--- src/rtl/rpsc_ilk_pkg.sv ---
// -----------------------------------------------------------------------------
// rpsc_ilk_pkg
// Shared types and helpers for the RPSC interlock input bank.
//   RPSC_TS_W      : width of the optional first-fault timestamp
//   RPSC_MAX_CH    : widest channel vector the priority encoder accepts
//   ts_t           : timestamp / free-running cycle counter type
//   lowest_set_idx : priority encoder, lowest set bit wins
// -----------------------------------------------------------------------------
package rpsc_ilk_pkg;

   localparam int RPSC_TS_W   = 32;
   localparam int RPSC_MAX_CH = 64;

   typedef logic [RPSC_TS_W-1:0] ts_t;

   // Returns the index of the lowest set bit, 0 when the vector is empty.
   // Scanning from the top down lets the lowest hit overwrite higher ones.
   function automatic int unsigned lowest_set_idx(input logic [RPSC_MAX_CH-1:0] v);
      lowest_set_idx = 0;
      for (int i = RPSC_MAX_CH - 1; i >= 0; i--) begin
         if (v[i]) lowest_set_idx = $unsigned(i);
      end
   endfunction

endpackage : rpsc_ilk_pkg

--- src/rtl/channel_debounce.sv ---
// -----------------------------------------------------------------------------
// channel_debounce
// Synchroniser plus debounce filter for a single interlock input.
// Ports:
//   clk      : divided system clock
//   reset    : synchronous, active-low reset
//   raw      : asynchronous raw input
//   filtered : debounced level; changes only after DEBOUNCE_CYCLES
//              consecutive synchronised samples disagree with it
// Parameters: SYNC_STAGES (>=2), DEBOUNCE_CYCLES (>=1), RESET_VAL (the
// non-fault level loaded into every flop on reset).
// -----------------------------------------------------------------------------
module channel_debounce #(
   parameter int   SYNC_STAGES     = 2,
   parameter int   DEBOUNCE_CYCLES = 16,
   parameter logic RESET_VAL       = 1'b0
) (
   input  logic clk,
   input  logic reset,
   input  logic raw,
   output logic filtered
);

   localparam int CNT_W = $clog2(DEBOUNCE_CYCLES + 1);

   logic [SYNC_STAGES-1:0] sync_q;
   logic                   sync_out;
   logic [CNT_W-1:0]       cnt;

   always_ff @(posedge clk) begin
      if (!reset) sync_q <= {SYNC_STAGES{RESET_VAL}};
      else        sync_q <= {sync_q[SYNC_STAGES-2:0], raw};
   end

   assign sync_out = sync_q[SYNC_STAGES-1];

   // Any agreement restarts the count, so only an uninterrupted run of
   // DEBOUNCE_CYCLES differing samples moves the output. The count clears
   // on the accepting edge and therefore never wraps.
   always_ff @(posedge clk) begin
      if (!reset) begin
         cnt      <= '0;
         filtered <= RESET_VAL;
      end else if (sync_out == filtered) begin
         cnt <= '0;
      end else if (cnt == CNT_W'(DEBOUNCE_CYCLES - 1)) begin
         filtered <= sync_out;
         cnt      <= '0;
      end else begin
         cnt <= cnt + CNT_W'(1);
      end
   end

endmodule : channel_debounce

--- src/rtl/interlock_input_bank.sv ---
// -----------------------------------------------------------------------------
// interlock_input_bank
// Conditions NUM_CH raw interlock inputs: synchroniser, debounce, per-channel
// fault latch, first-fault capture and lamp-test overlay.
// Optional feature macro: RPSC_FAULT_TIMESTAMP_EN (adds a free-running cycle
// counter and o_first_ts).
// Ports:
//   clk, reset     : clock, synchronous active-low reset
//   i_raw          : asynchronous raw inputs
//   i_clear        : fault clear, acted on at its rising edge
//   i_lamp_test    : forces every lamp on
//   o_filtered     : debounced input levels
//   o_fault        : live fault per channel
//   o_latched      : held fault flags
//   o_lamp         : o_latched with the lamp-test overlay
//   o_any_fault    : OR of o_latched
//   o_new_fault    : one-cycle pulse when any latched bit rises
//   o_first_valid  : first-fault record present; o_first_idx (and o_first_ts)
//                    are meaningful only while it is high. It drops for one
//                    cycle on a clear, then re-captures if faults survive.
//   o_first_idx    : lowest index among the first latched faults
//   o_first_ts     : (macro only) cycle counter value at capture
// -----------------------------------------------------------------------------
module interlock_input_bank
   import rpsc_ilk_pkg::*;
#(
   parameter int                NUM_CH          = 43,
   parameter int                SYNC_STAGES     = 2,
   parameter int                DEBOUNCE_CYCLES = 16,
   parameter logic [NUM_CH-1:0] ACTIVE_LEVEL    = {NUM_CH{1'b1}}
) (
   input  logic                      clk,
   input  logic                      reset,
   input  logic [NUM_CH-1:0]         i_raw,
   input  logic                      i_clear,
   input  logic                      i_lamp_test,
   output logic [NUM_CH-1:0]         o_filtered,
   output logic [NUM_CH-1:0]         o_fault,
   output logic [NUM_CH-1:0]         o_latched,
   output logic [NUM_CH-1:0]         o_lamp,
   output logic                      o_any_fault,
   output logic                      o_new_fault,
   output logic                      o_first_valid,
   output logic [$clog2(NUM_CH)-1:0] o_first_idx
`ifdef RPSC_FAULT_TIMESTAMP_EN
   ,
   output ts_t                       o_first_ts
`endif
);

   localparam int IDX_W = $clog2(NUM_CH);

   logic              clear_q;
   logic              clear_rise;
   logic [NUM_CH-1:0] latched_next;

   for (genvar g = 0; g < NUM_CH; g++) begin : g_ch
      channel_debounce #(
         .SYNC_STAGES     (SYNC_STAGES),
         .DEBOUNCE_CYCLES (DEBOUNCE_CYCLES),
         .RESET_VAL       (~ACTIVE_LEVEL[g])
      ) u_deb (
         .clk      (clk),
         .reset    (reset),
         .raw      (i_raw[g]),
         .filtered (o_filtered[g])
      );
   end

   assign o_fault     = ~(o_filtered ^ ACTIVE_LEVEL);
   assign o_lamp      = o_latched | {NUM_CH{i_lamp_test}};
   assign o_any_fault = |o_latched;

   // A clear reloads the latch from the live faults, so a channel that is
   // faulted in the clearing cycle stays set and is not reported as new.
   always_comb begin
      clear_rise   = i_clear & ~clear_q;
      latched_next = o_latched | o_fault;
      if (clear_rise) latched_next = o_fault;
   end

`ifdef RPSC_FAULT_TIMESTAMP_EN
   ts_t cycle_cnt;

   always_ff @(posedge clk) begin
      if (!reset) cycle_cnt <= '0;
      else        cycle_cnt <= cycle_cnt + ts_t'(1);
   end
`endif

   always_ff @(posedge clk) begin
      if (!reset) begin
         clear_q       <= 1'b0;
         o_latched     <= '0;
         o_new_fault   <= 1'b0;
         o_first_valid <= 1'b0;
         o_first_idx   <= '0;
`ifdef RPSC_FAULT_TIMESTAMP_EN
         o_first_ts    <= '0;
`endif
      end else begin
         clear_q     <= i_clear;
         o_latched   <= latched_next;
         o_new_fault <= |(latched_next & ~o_latched);
         if (clear_rise) begin
            o_first_valid <= 1'b0;
         end else if (!o_first_valid && (|latched_next)) begin
            o_first_valid <= 1'b1;
            o_first_idx   <= IDX_W'(lowest_set_idx(RPSC_MAX_CH'(latched_next)));
`ifdef RPSC_FAULT_TIMESTAMP_EN
            o_first_ts    <= cycle_cnt;
`endif
         end
      end
   end

endmodule : interlock_input_bank

--- config.mk ---
export PLATFORM = asap7
export DESIGN_NAME = interlock_input_bank
export DESIGN_NICKNAME = d
export VERILOG_FILES = /design/src/rtl/rpsc_ilk_pkg.sv /design/src/rtl/channel_debounce.sv /design/src/rtl/interlock_input_bank.sv
export SDC_FILE = /design/constraint.sdc
export NUM_CORES = 1
export LEC_CHECK = 0
export ABC_AREA = 1
export BUFFER_PORTS_ARGS = -buffer_cell BUFx2_ASAP7_75t_R
export CAP_MARGIN = 20
export CELL_PAD_IN_SITES_DETAIL_PLACEMENT = 0
export CELL_PAD_IN_SITES_GLOBAL_PLACEMENT = 2
export CORE_ASPECT_RATIO = 0.5
export CORE_UTILIZATION = 30
export CORNER = WC
export DETAILED_ROUTE_END_ITERATION = 10
export PLACE_DENSITY = 0.76
export SYNTH_ARGS = -nofsm -noshare
export SYNTH_HDL_FRONTEND = slang
export SYNTH_SLANG_ARGS = --single-unit
--- constraint.sdc ---
# times in ps, capacitances in fF
create_clock -name clk -period 530 [get_ports clk]
set_input_delay 106 -clock clk [delete_from_list [all_inputs] [get_ports clk]]
set_output_delay 106 -clock clk [all_outputs]
set_load 5 [all_outputs]
--- asap7_excerpts/config.mk ---
# Excerpt of asap7/config.mk
# A value set with ?= is a default, which the design's own settings replace.
export DONT_USE_CELLS          = *x1p*_ASAP7* *xp*_ASAP7*
export DONT_USE_CELLS          += SDF* ICG*
export PLACE_DENSITY ?= 0.60
export MIN_ROUTING_LAYER       ?= M2
export MIN_CLK_ROUTING_LAYER   ?= M4
export MAX_ROUTING_LAYER       ?= M7
--- asap7_excerpts/tech.lef ---
# Excerpt of asap7/lef/asap7_tech_1x_201209.lef
LAYER M1
  TYPE ROUTING ;
  DIRECTION VERTICAL ;
  PITCH 0.036 ;
  WIDTH 0.018 ;
END M1
LAYER M2
  TYPE ROUTING ;
  DIRECTION HORIZONTAL ;
  WIDTH 0.018 ;
  PITCH 0.045 0.036 ;
END M2
LAYER M3
  TYPE ROUTING ;
  DIRECTION VERTICAL ;
  PITCH 0.036 ;
  WIDTH 0.018 ;
END M3
LAYER M4
  TYPE ROUTING ;
  DIRECTION HORIZONTAL ;
  PITCH 0.048 ;
  WIDTH 0.024 ;
END M4
LAYER M5
  TYPE ROUTING ;
  DIRECTION VERTICAL ;
  PITCH 0.048 ;
  WIDTH 0.024 ;
END M5
LAYER M6
  TYPE ROUTING ;
  DIRECTION HORIZONTAL ;
  PITCH 0.064 ;
  WIDTH 0.032 ;
END M6
LAYER M7
  TYPE ROUTING ;
  DIRECTION VERTICAL ;
  PITCH 0.064 ;
  WIDTH 0.032 ;
  TYPE ROUTING ;
  DIRECTION VERTICAL ;
END M7
# Excerpt of asap7/lef/asap7sc7p5t_28_R_1x_220121a.lef
SITE asap7sc7p5t
  CLASS CORE ;
  SIZE 0.054 BY 0.270 ;
END asap7sc7p5t
--- asap7_excerpts/setRC.tcl ---
# Excerpt of asap7/setRC.tcl
# kohm/um and fF/um, for estimates until the routed wires are extracted.
set_layer_rc -layer M2 -resistance 4.62311E-02 -capacitance 1.84542E-01
set_layer_rc -layer M3 -resistance 3.63251E-02 -capacitance 1.53955E-01
set_layer_rc -layer M4 -resistance 2.03083E-02 -capacitance 1.89434E-01
set_layer_rc -layer M5 -resistance 1.93005E-02 -capacitance 1.71593E-01
set_layer_rc -layer M6 -resistance 1.18619E-02 -capacitance 1.76146E-01
set_layer_rc -layer M7 -resistance 1.25311E-02 -capacitance 1.47030E-01
set_wire_rc -signal -resistance 3.23151E-02 -capacitance 1.73323E-01
set_wire_rc -clock -resistance 5.13971E-02 -capacitance 1.44549E-01
--- asap7_excerpts/cells.lib ---
/* An excerpt, not the whole library; the values are those that the flow read. It holds, for a
   selection of cell families, the type with the most total area after synthesis. Some cells of the
   worst setup path after layout are included. Some of that path's arcs have their delay table, in
   full. Units and nominal conditions, the same in each file, are given once. Everything else is
   left out. */
/* asap7/lib/NLDM/asap7sc7p5t_AO_RVT_SS_nldm_211120.lib.gz */
library (asap7sc7p5t_AO_RVT_SS_nldm_211120) {
  delay_model : table_lookup;
  capacitive_load_unit (1,ff);
  leakage_power_unit : "1pW";
  time_unit : "1ps";
  voltage_unit : "1V";
  nom_temperature : 100;
  nom_voltage : 0.63;
  operating_conditions (PVT_0P63V_100C) {
    process : 1;
    temperature : 100;
    voltage : 0.63;
  }
  lu_table_template (delay_template_7x7_x1) {
    variable_1 : input_net_transition;
    variable_2 : total_output_net_capacitance;
  }
  cell (AO21x1_ASAP7_75t_R) {
    area : 0.08748;
    pin (Y) {
      direction : output;
      function : "(A1 * A2) + (B)";
      max_capacitance : 46.08;
      timing () {
        related_pin : "A1";
        timing_sense : positive_unate;
        timing_type : combinational;
        cell_rise (delay_template_7x7_x1) {
          index_1 ("5, 10, 20, 40, 80, 160, 320");
          index_2 ("0.72, 1.44, 2.88, 5.76, 11.52, 23.04, 46.08");
          values ( \
            "24.5304, 29.7503, 39.3674, 57.954, 94.8345, 168.413, 315.498", \
            "25.7857, 31.0087, 40.6244, 59.2217, 96.1066, 169.678, 316.783", \
            "28.2136, 33.4025, 43.0214, 61.6233, 98.5143, 172.119, 319.191", \
            "32.5675, 37.8214, 47.4855, 66.1337, 103.036, 176.653, 323.738", \
            "39.0299, 44.3527, 54.1674, 73.0159, 109.924, 183.499, 330.598", \
            "48.1095, 53.6806, 63.6344, 82.4647, 119.665, 193.247, 340.393", \
            "60.5537, 66.573, 76.9538, 95.9927, 133.193, 206.819, 354.409" \
          );
        }
      }
    }
    pin (A1) {
      direction : input;
      capacitance : 0.514506;
    }
    pin (A2) {
      direction : input;
      capacitance : 0.528252;
    }
    pin (B) {
      direction : input;
      capacitance : 0.529141;
    }
  }
}
/* asap7/lib/NLDM/asap7sc7p5t_INVBUF_RVT_SS_nldm_220122.lib.gz */
library (asap7sc7p5t_INVBUF_RVT_SS_nldm_211120) {
  lu_table_template (delay_template_7x7_x1) {
    variable_1 : input_net_transition;
    variable_2 : total_output_net_capacitance;
  }
  cell (BUFx6f_ASAP7_75t_R) {
    area : 0.1458;
    pin (Y) {
      direction : output;
      function : "A";
      max_capacitance : 184.32;
      timing () {
        related_pin : "A";
        timing_sense : positive_unate;
        timing_type : combinational;
        cell_fall (delay_template_7x7_x1) {
          index_1 ("5, 10, 20, 40, 80, 160, 320");
          index_2 ("2.88, 5.76, 11.52, 23.04, 46.08, 92.16, 184.32");
          values ( \
            "23.4347, 26.8166, 32.4494, 42.4492, 61.4884, 99.0754, 174.014", \
            "25.3251, 28.6431, 34.2268, 44.2316, 63.2571, 100.827, 175.808", \
            "28.8082, 32.1925, 37.8381, 47.8333, 66.8814, 104.484, 179.415", \
            "35.6888, 39.0962, 44.7122, 54.6717, 73.7153, 111.175, 186.126", \
            "45.8207, 49.4843, 55.4354, 65.6246, 84.6795, 122.125, 197.015", \
            "59.1864, 63.2342, 69.599, 80.1976, 99.4632, 136.81, 211.456", \
            "76.2117, 80.7925, 87.8708, 99.0524, 118.571, 156.154, 230.7" \
          );
        }
      }
    }
    pin (A) {
      direction : input;
      capacitance : 1.11924;
    }
  }
  cell (INVx1_ASAP7_75t_R) {
    area : 0.04374;
    leakage_power () {
      value : 707.158;
    }
    pin (Y) {
      direction : output;
      function : "!A";
      max_capacitance : 46.08;
    }
    pin (A) {
      direction : input;
      capacitance : 0.578766;
    }
  }
}
/* asap7/lib/NLDM/asap7sc7p5t_SEQ_RVT_SS_nldm_220123.lib */
library (asap7sc7p5t_SEQ_RVT_SS_nldm_220123) {
  cell (DFFHQNx1_ASAP7_75t_R) {
    area : 0.2916;
    leakage_power () {
      value : 3148.24;
    }
    pin (QN) {
      direction : output;
      function : "IQN";
      max_capacitance : 46.08;
    }
    pin (CLK) {
      direction : input;
      capacitance : 0.446638;
    }
    pin (D) {
      direction : input;
      capacitance : 0.524726;
    }
    ff (IQN,IQNN) {
      clocked_on : "CLK";
      next_state : "!D";
    }
  }
}
/* asap7/lib/NLDM/asap7sc7p5t_SIMPLE_RVT_SS_nldm_211120.lib.gz */
library (asap7sc7p5t_SIMPLE_RVT_SS_nldm_211120) {
  cell (AND2x2_ASAP7_75t_R) {
    area : 0.08748;
    leakage_power () {
      value : 2258.46;
    }
    pin (Y) {
      direction : output;
      function : "(A * B)";
      max_capacitance : 92.16;
    }
    pin (A) {
      direction : input;
      capacitance : 0.447496;
    }
    pin (B) {
      direction : input;
      capacitance : 0.490388;
    }
  }
  cell (NAND2x1_ASAP7_75t_R) {
    area : 0.08748;
    leakage_power () {
      value : 1019.9;
    }
    pin (Y) {
      direction : output;
      function : "(!A) + (!B)";
      max_capacitance : 46.08;
    }
    pin (A) {
      direction : input;
      capacitance : 0.924899;
    }
    pin (B) {
      direction : input;
      capacitance : 0.924444;
    }
  }
  cell (NOR2x1_ASAP7_75t_R) {
    area : 0.08748;
    leakage_power () {
      value : 1352.53;
    }
    pin (Y) {
      direction : output;
      function : "(!A * !B)";
      max_capacitance : 46.08;
    }
    pin (A) {
      direction : input;
      capacitance : 0.940205;
    }
    pin (B) {
      direction : input;
      capacitance : 0.955654;
    }
  }
}
; ---- Use of the excerpt's cells after synthesis
[synth_cell_usage]
columns = cell_type, count, area_um2
row1 = DFFHQNx1, 396, 115.474
row2 = AND2x2, 219, 19.158
row3 = NAND2x1, 185, 16.184
row4 = INVx1, 354, 15.484
row5 = NOR2x1, 177, 15.484
row6 = AO21x1, 98, 8.573
row7 = BUFx6f, 5, 0.729
row8 = other types (23), 578, 53.436
row9 = total, 2012, 244.521

; ---- Cell delays on the worst setup path of the routed design
; Extracted parasitics: loads include the wires, and delays are computed at the effective capacitance, not at the whole load.
[layout_launch]
path_kind = register -> register
launch_clock_arrival_ps = 130.1
[layout_path_arcs]
columns = cell_type, pins, edge_in_out, input_wire_delay_ps, input_slew_ps, load_fF, cell_delay_ps, t_out_ps
row1 = DFFHQNx1, CLK -> QN, rise -> fall, 0.0, 26.4, 2.71, 96.3, 226.5
row2 = NAND2x2, A -> Y, fall -> rise, 0.2, 53.6, 3.75, 39.3, 266.0
row3 = BUFx3, A -> Y, rise -> rise, 0.2, 45.2, 3.95, 41.2, 307.4
row4 = BUFx4f, A -> Y, rise -> rise, 0.4, 26.1, 5.74, 35.5, 343.3
row5 = AO21x1, A1 -> Y, rise -> rise, 1.6, 27.7, 2.56, 42.5, 387.4
row6 = NOR2x1, B -> Y, rise -> fall, 0.3, 43.7, 1.24, 25.1, 412.8
row7 = INVx2, A -> Y, fall -> rise, 0.1, 24.0, 1.79, 16.6, 429.5
row8 = NOR2x1, B -> Y, rise -> fall, 0.2, 19.4, 1.39, 18.7, 448.4
row9 = AND3x1, A -> Y, fall -> fall, 0.1, 25.7, 1.06, 29.1, 477.7
row10 = AND2x2, A -> Y, fall -> fall, 0.1, 16.2, 2.23, 36.1, 513.9
row11 = AND5x1, B -> Y, fall -> fall, 0.2, 19.5, 0.71, 34.9, 549.0
row12 = INVx1, A -> Y, fall -> rise, 0.1, 13.9, 1.50, 18.1, 567.2
row13 = AND3x4, A -> Y, rise -> rise, 0.1, 26.1, 5.56, 48.5, 615.8
row14 = INVx5, A -> Y, rise -> fall, 0.5, 32.4, 2.42, 13.6, 629.9
row15 = BUFx6f, A -> Y, fall -> fall, 0.1, 13.1, 5.85, 29.5, 659.6
row16 = OR3x1, C -> Y, fall -> fall, 0.8, 17.7, 0.96, 47.6, 708.1
row17 = AOI21x1, A2 -> Y, fall -> rise, 0.1, 21.1, 0.55, 17.9, 726.0
[layout_capture]
arrival_ps = 726.1
required_time_ps = 634.1
path_slack_ps = -92.0

==> metrics <==
syn_area_per_cell 0.122 um^2; area share of fa/ha/maj cells after synthesis 0%; 1st-iter DRT viols roughly 340; post-synth top area cell DFFHQNx1; Setup crit end kind register; crit path kind register to register; iteration count of the initial detailed-routing pass 4; layout cell share with drive strength beyond 1 a little under two fifths; CTS tree built; Final Hold Vio Count 0; CP peak stage delay 96 ps; Leak 4100 nW; CP max FO 8; fin. max-slew vios 0; Die Y-Extent 22.2 um; warning count from the yosys run 1; final layout net count around 2.4k; RSZ-0062 raised after global routing true; XOR/XNOR Fraction of Synth Area 0%; launching point of the worst reg2reg path clear_q$_SDFF_PN0_; violated checks negative setup slack; Antenna diodes 0; Worst Tran Pin Value 204 ps; Hold Path Sink g_ch[30].u_deb.sync_q[0]$_SDFF_PN0_; largest net degree at the start of global routing 40; Starting Density 30.3%; Area Overhead vs Synth 14.3%; r2r setup slk -92 ps; pre-CTS setup slack -137 ps; main combinational cell family by area after synthesis simple AND/OR/NAND/NOR gates; MaxCap Viol Count 0; routability cong. 0.549; CP most frequent cell NOR2x1; Avg WL per Cell approximately 2 um; gr usage total about 6.3%; cell family with most CP delay simple AND/OR/NAND/NOR gates; number of distinct library cells after synthesis 30; first-pass GRT wire length ~7600 um; Overflow after GRT 0; Setup TNS Final -501 ps; required time of the critical path 634 ps; # H-tree levels 1; worst path bufs/invs 6; CTS root buf BUFx8; Num CTS Buffers 21; Worst Reg-to-Reg Cells 16; worst hold path type primary input to register; Final min period 622 ps; DP HPWL 3970 um; worst skew pair latency 130 ps; cell count after synthesis 2012; Die W between 40 and 50 um; Worst-path clk slew 26 ps; Compound-Gate Fraction of Synth Area 13.4%; HP Start i_raw[30]; cell chain of the critical path NAND2x2 > BUFx3 > BUFx4f > AO21x1 > NOR2x1 > INVx2 > NOR2x1 > AND3x1 > AND2x2 > AND5x1 > INVx1 > AND3x4 > INVx5 > BUFx6f > OR3x1 > AOI21x1; Post-Synthesis Net Count 2059; Simple-Gate Fraction of Synth Area 27.4%; DR vias/cell about 6.3; WHS Path Cells 2; DR vias ~16k; Setup Skew 13.2 ps; status finished, violations left; top post-synthesis cells by area DFFHQNx1 (47%), AND2x2 (7.8%), NAND2x1 (6.6%); share of the yosys chip area belonging to registers 47.2%; arrival time at the worst endpoint 726 ps; nature of the critical path startpoint register; die area ~940 um^2; clk sink count between 300 and 400; fmax 1610 MHz; vias in the first global route 15.0k; Longest Clk Path Bufs 3; io pins 228; Final ANT Viol Nets 0; final worst slack -92.0 ps; worst vdd rail ir drop approximately 1.8 mV; Yosys top cell area share 47.2%; Seq cells post-synth just under 400; R2R Path End o_first_idx[1]$_SDFFE_PN0P_; CP max-delay cell DFFHQNx1; Syn Std Cell Area 245 um^2; port buffer count roughly 230; DRC 0; Worst slew margin a little over a third; final WL 5010 um; PD cells roughly 4500 nW/um^2; Tcrit/Tclk final 117%; num rows 74; Final setup viols 7; core area 806 um^2
[cell usage in the layout, fill, tap and decap left out, drive strengths merged, types with 19 or more instances in the layout]
cell type	netlist	final
BUF	164	475
DFFHQN	396	396
INV	377	379
AND2	220	220
NAND2	186	186
NOR2	177	177
AND3	157	157
AO21	107	107
OA21	92	92
OA211	56	56
AOI21	19	19
[flip-flops by register name, summed over array words and instances (netlist names)]
register and flops:
o_first_valid 1, clear_q 1, o_first_idx 6, g_ch.u_deb.sync_q 86, o_latched 43, g_ch.u_deb.cnt 215
g_ch.u_deb.filtered 43, o_new_fault 1
[cells by family (layout without fill, tap and decap cells)]
family / after synthesis / count (layout)
flip-flops: 396 / 396
buffers and inverters: 541 / 854
AO/OA/AOI/OAI: 314 / 314
AND/OR/NAND/NOR: 761 / 761
[synthesized netlist by cell type, drive strengths merged]
cell type	count
AND5	2
BUF	164
OR2	1
OR5	3
AO21	107
AND4	12
OA211	56
OAI21	18
AO22	14
OA21	92
NAND3	1
AND3	157
OR3	2
AOI21	19
AO32	1
NAND2	186
INV	377
NOR2	177
AO221	7
DFFHQN	396
AND2	220
[what timing repair did]
item                       CTS  global route
hold endpoints to repair    31             6
setup buffers               10             1
pin swaps                    5             2
setup endpoints to repair    7             8
resized for setup           16             3
hold buffers                31             6
[metrics by stage]
stage / cells / total power [mW] / hold WS, ps / utilization, % / instance area, um^2
3_3_place_gp: 2430 / 0.794 / 72.0 / 33.2 / 267
6_report: 2511 / 1.26 / 9.91 / 34.7 / 279
5_1_grt: 2511 / 1.29 / 0.284 / 34.7 / 279
3_5_place_dp: 2430 / 0.795 / 72.1 / 33.2 / 267
2_1_floorplan: 2012 / 0.779 / 70.7 / - / 245
4_1_cts: 2504 / 1.27 / 0.110 / 34.6 / 279
[final cells by class]
| cell class | instances | area, um^2 |
|---|---|---|
| fillers | 3882 | 526 |
| well taps | 186 | 5.42 |
| flip-flops and latches | 396 | 115 |
| clock inverters | 2 | 0.146 |
| clock buffers | 34 | 8.22 |
| inverters | 377 | 17.0 |
| repair buffers | 441 | 33.3 |
| multi-input cells | 1075 | 100 |
[worst max-delay path by stage]
stage                       start  cells after the start                           to
6_report       clear_q$_SDFF_PN0_                     16  o_first_idx[1]$_SDFFE_PN0P_
5_1_grt        clear_q$_SDFF_PN0_                     24  o_first_idx[0]$_SDFFE_PN0P_
4_1_cts        clear_q$_SDFF_PN0_                     24  o_first_idx[0]$_SDFFE_PN0P_
3_5_place_dp              i_clear                     25  o_first_idx[0]$_SDFFE_PN0P_
3_3_place_gp              i_clear                     25  o_first_idx[0]$_SDFFE_PN0P_
2_1_floorplan             i_clear                     23  o_first_idx[0]$_SDFFE_PN0P_
[per-layer routing]
layer	vias up	GRT usage (%)	part of all wire, %	wire length, um
M1	6705	-	-	-
M4	257	1.04	3.8	188
M3	492	13.8	50	2490
M7	-	0	0	0
M5	0	1.61	4.9	244
M6	0	0	0	0
M2	8394	14.1	42	2080
[worst reg2reg max path, stage delays in order, from the launching register on]
cell,delay (ps)
DFFHQNx1,96
NAND2x2,40
BUFx3,41
BUFx4f,36
AO21x1,44
NOR2x1,25
INVx2,17
NOR2x1,19
AND3x1,29
AND2x2,36
AND5x1,35
INVx1,18
AND3x4,49
INVx5,14
BUFx6f,30
OR3x1,48
AOI21x1,18
[power breakdown]
part / switching (mW) / internal, mW / leakage, nW
logic: 0.0324 / 0.0267 / 2910
registers: 0.00656 / 0.705 / 1020
clock network: 0.231 / 0.251 / 175
Note: power is estimated with default switching activity, not from simulation.
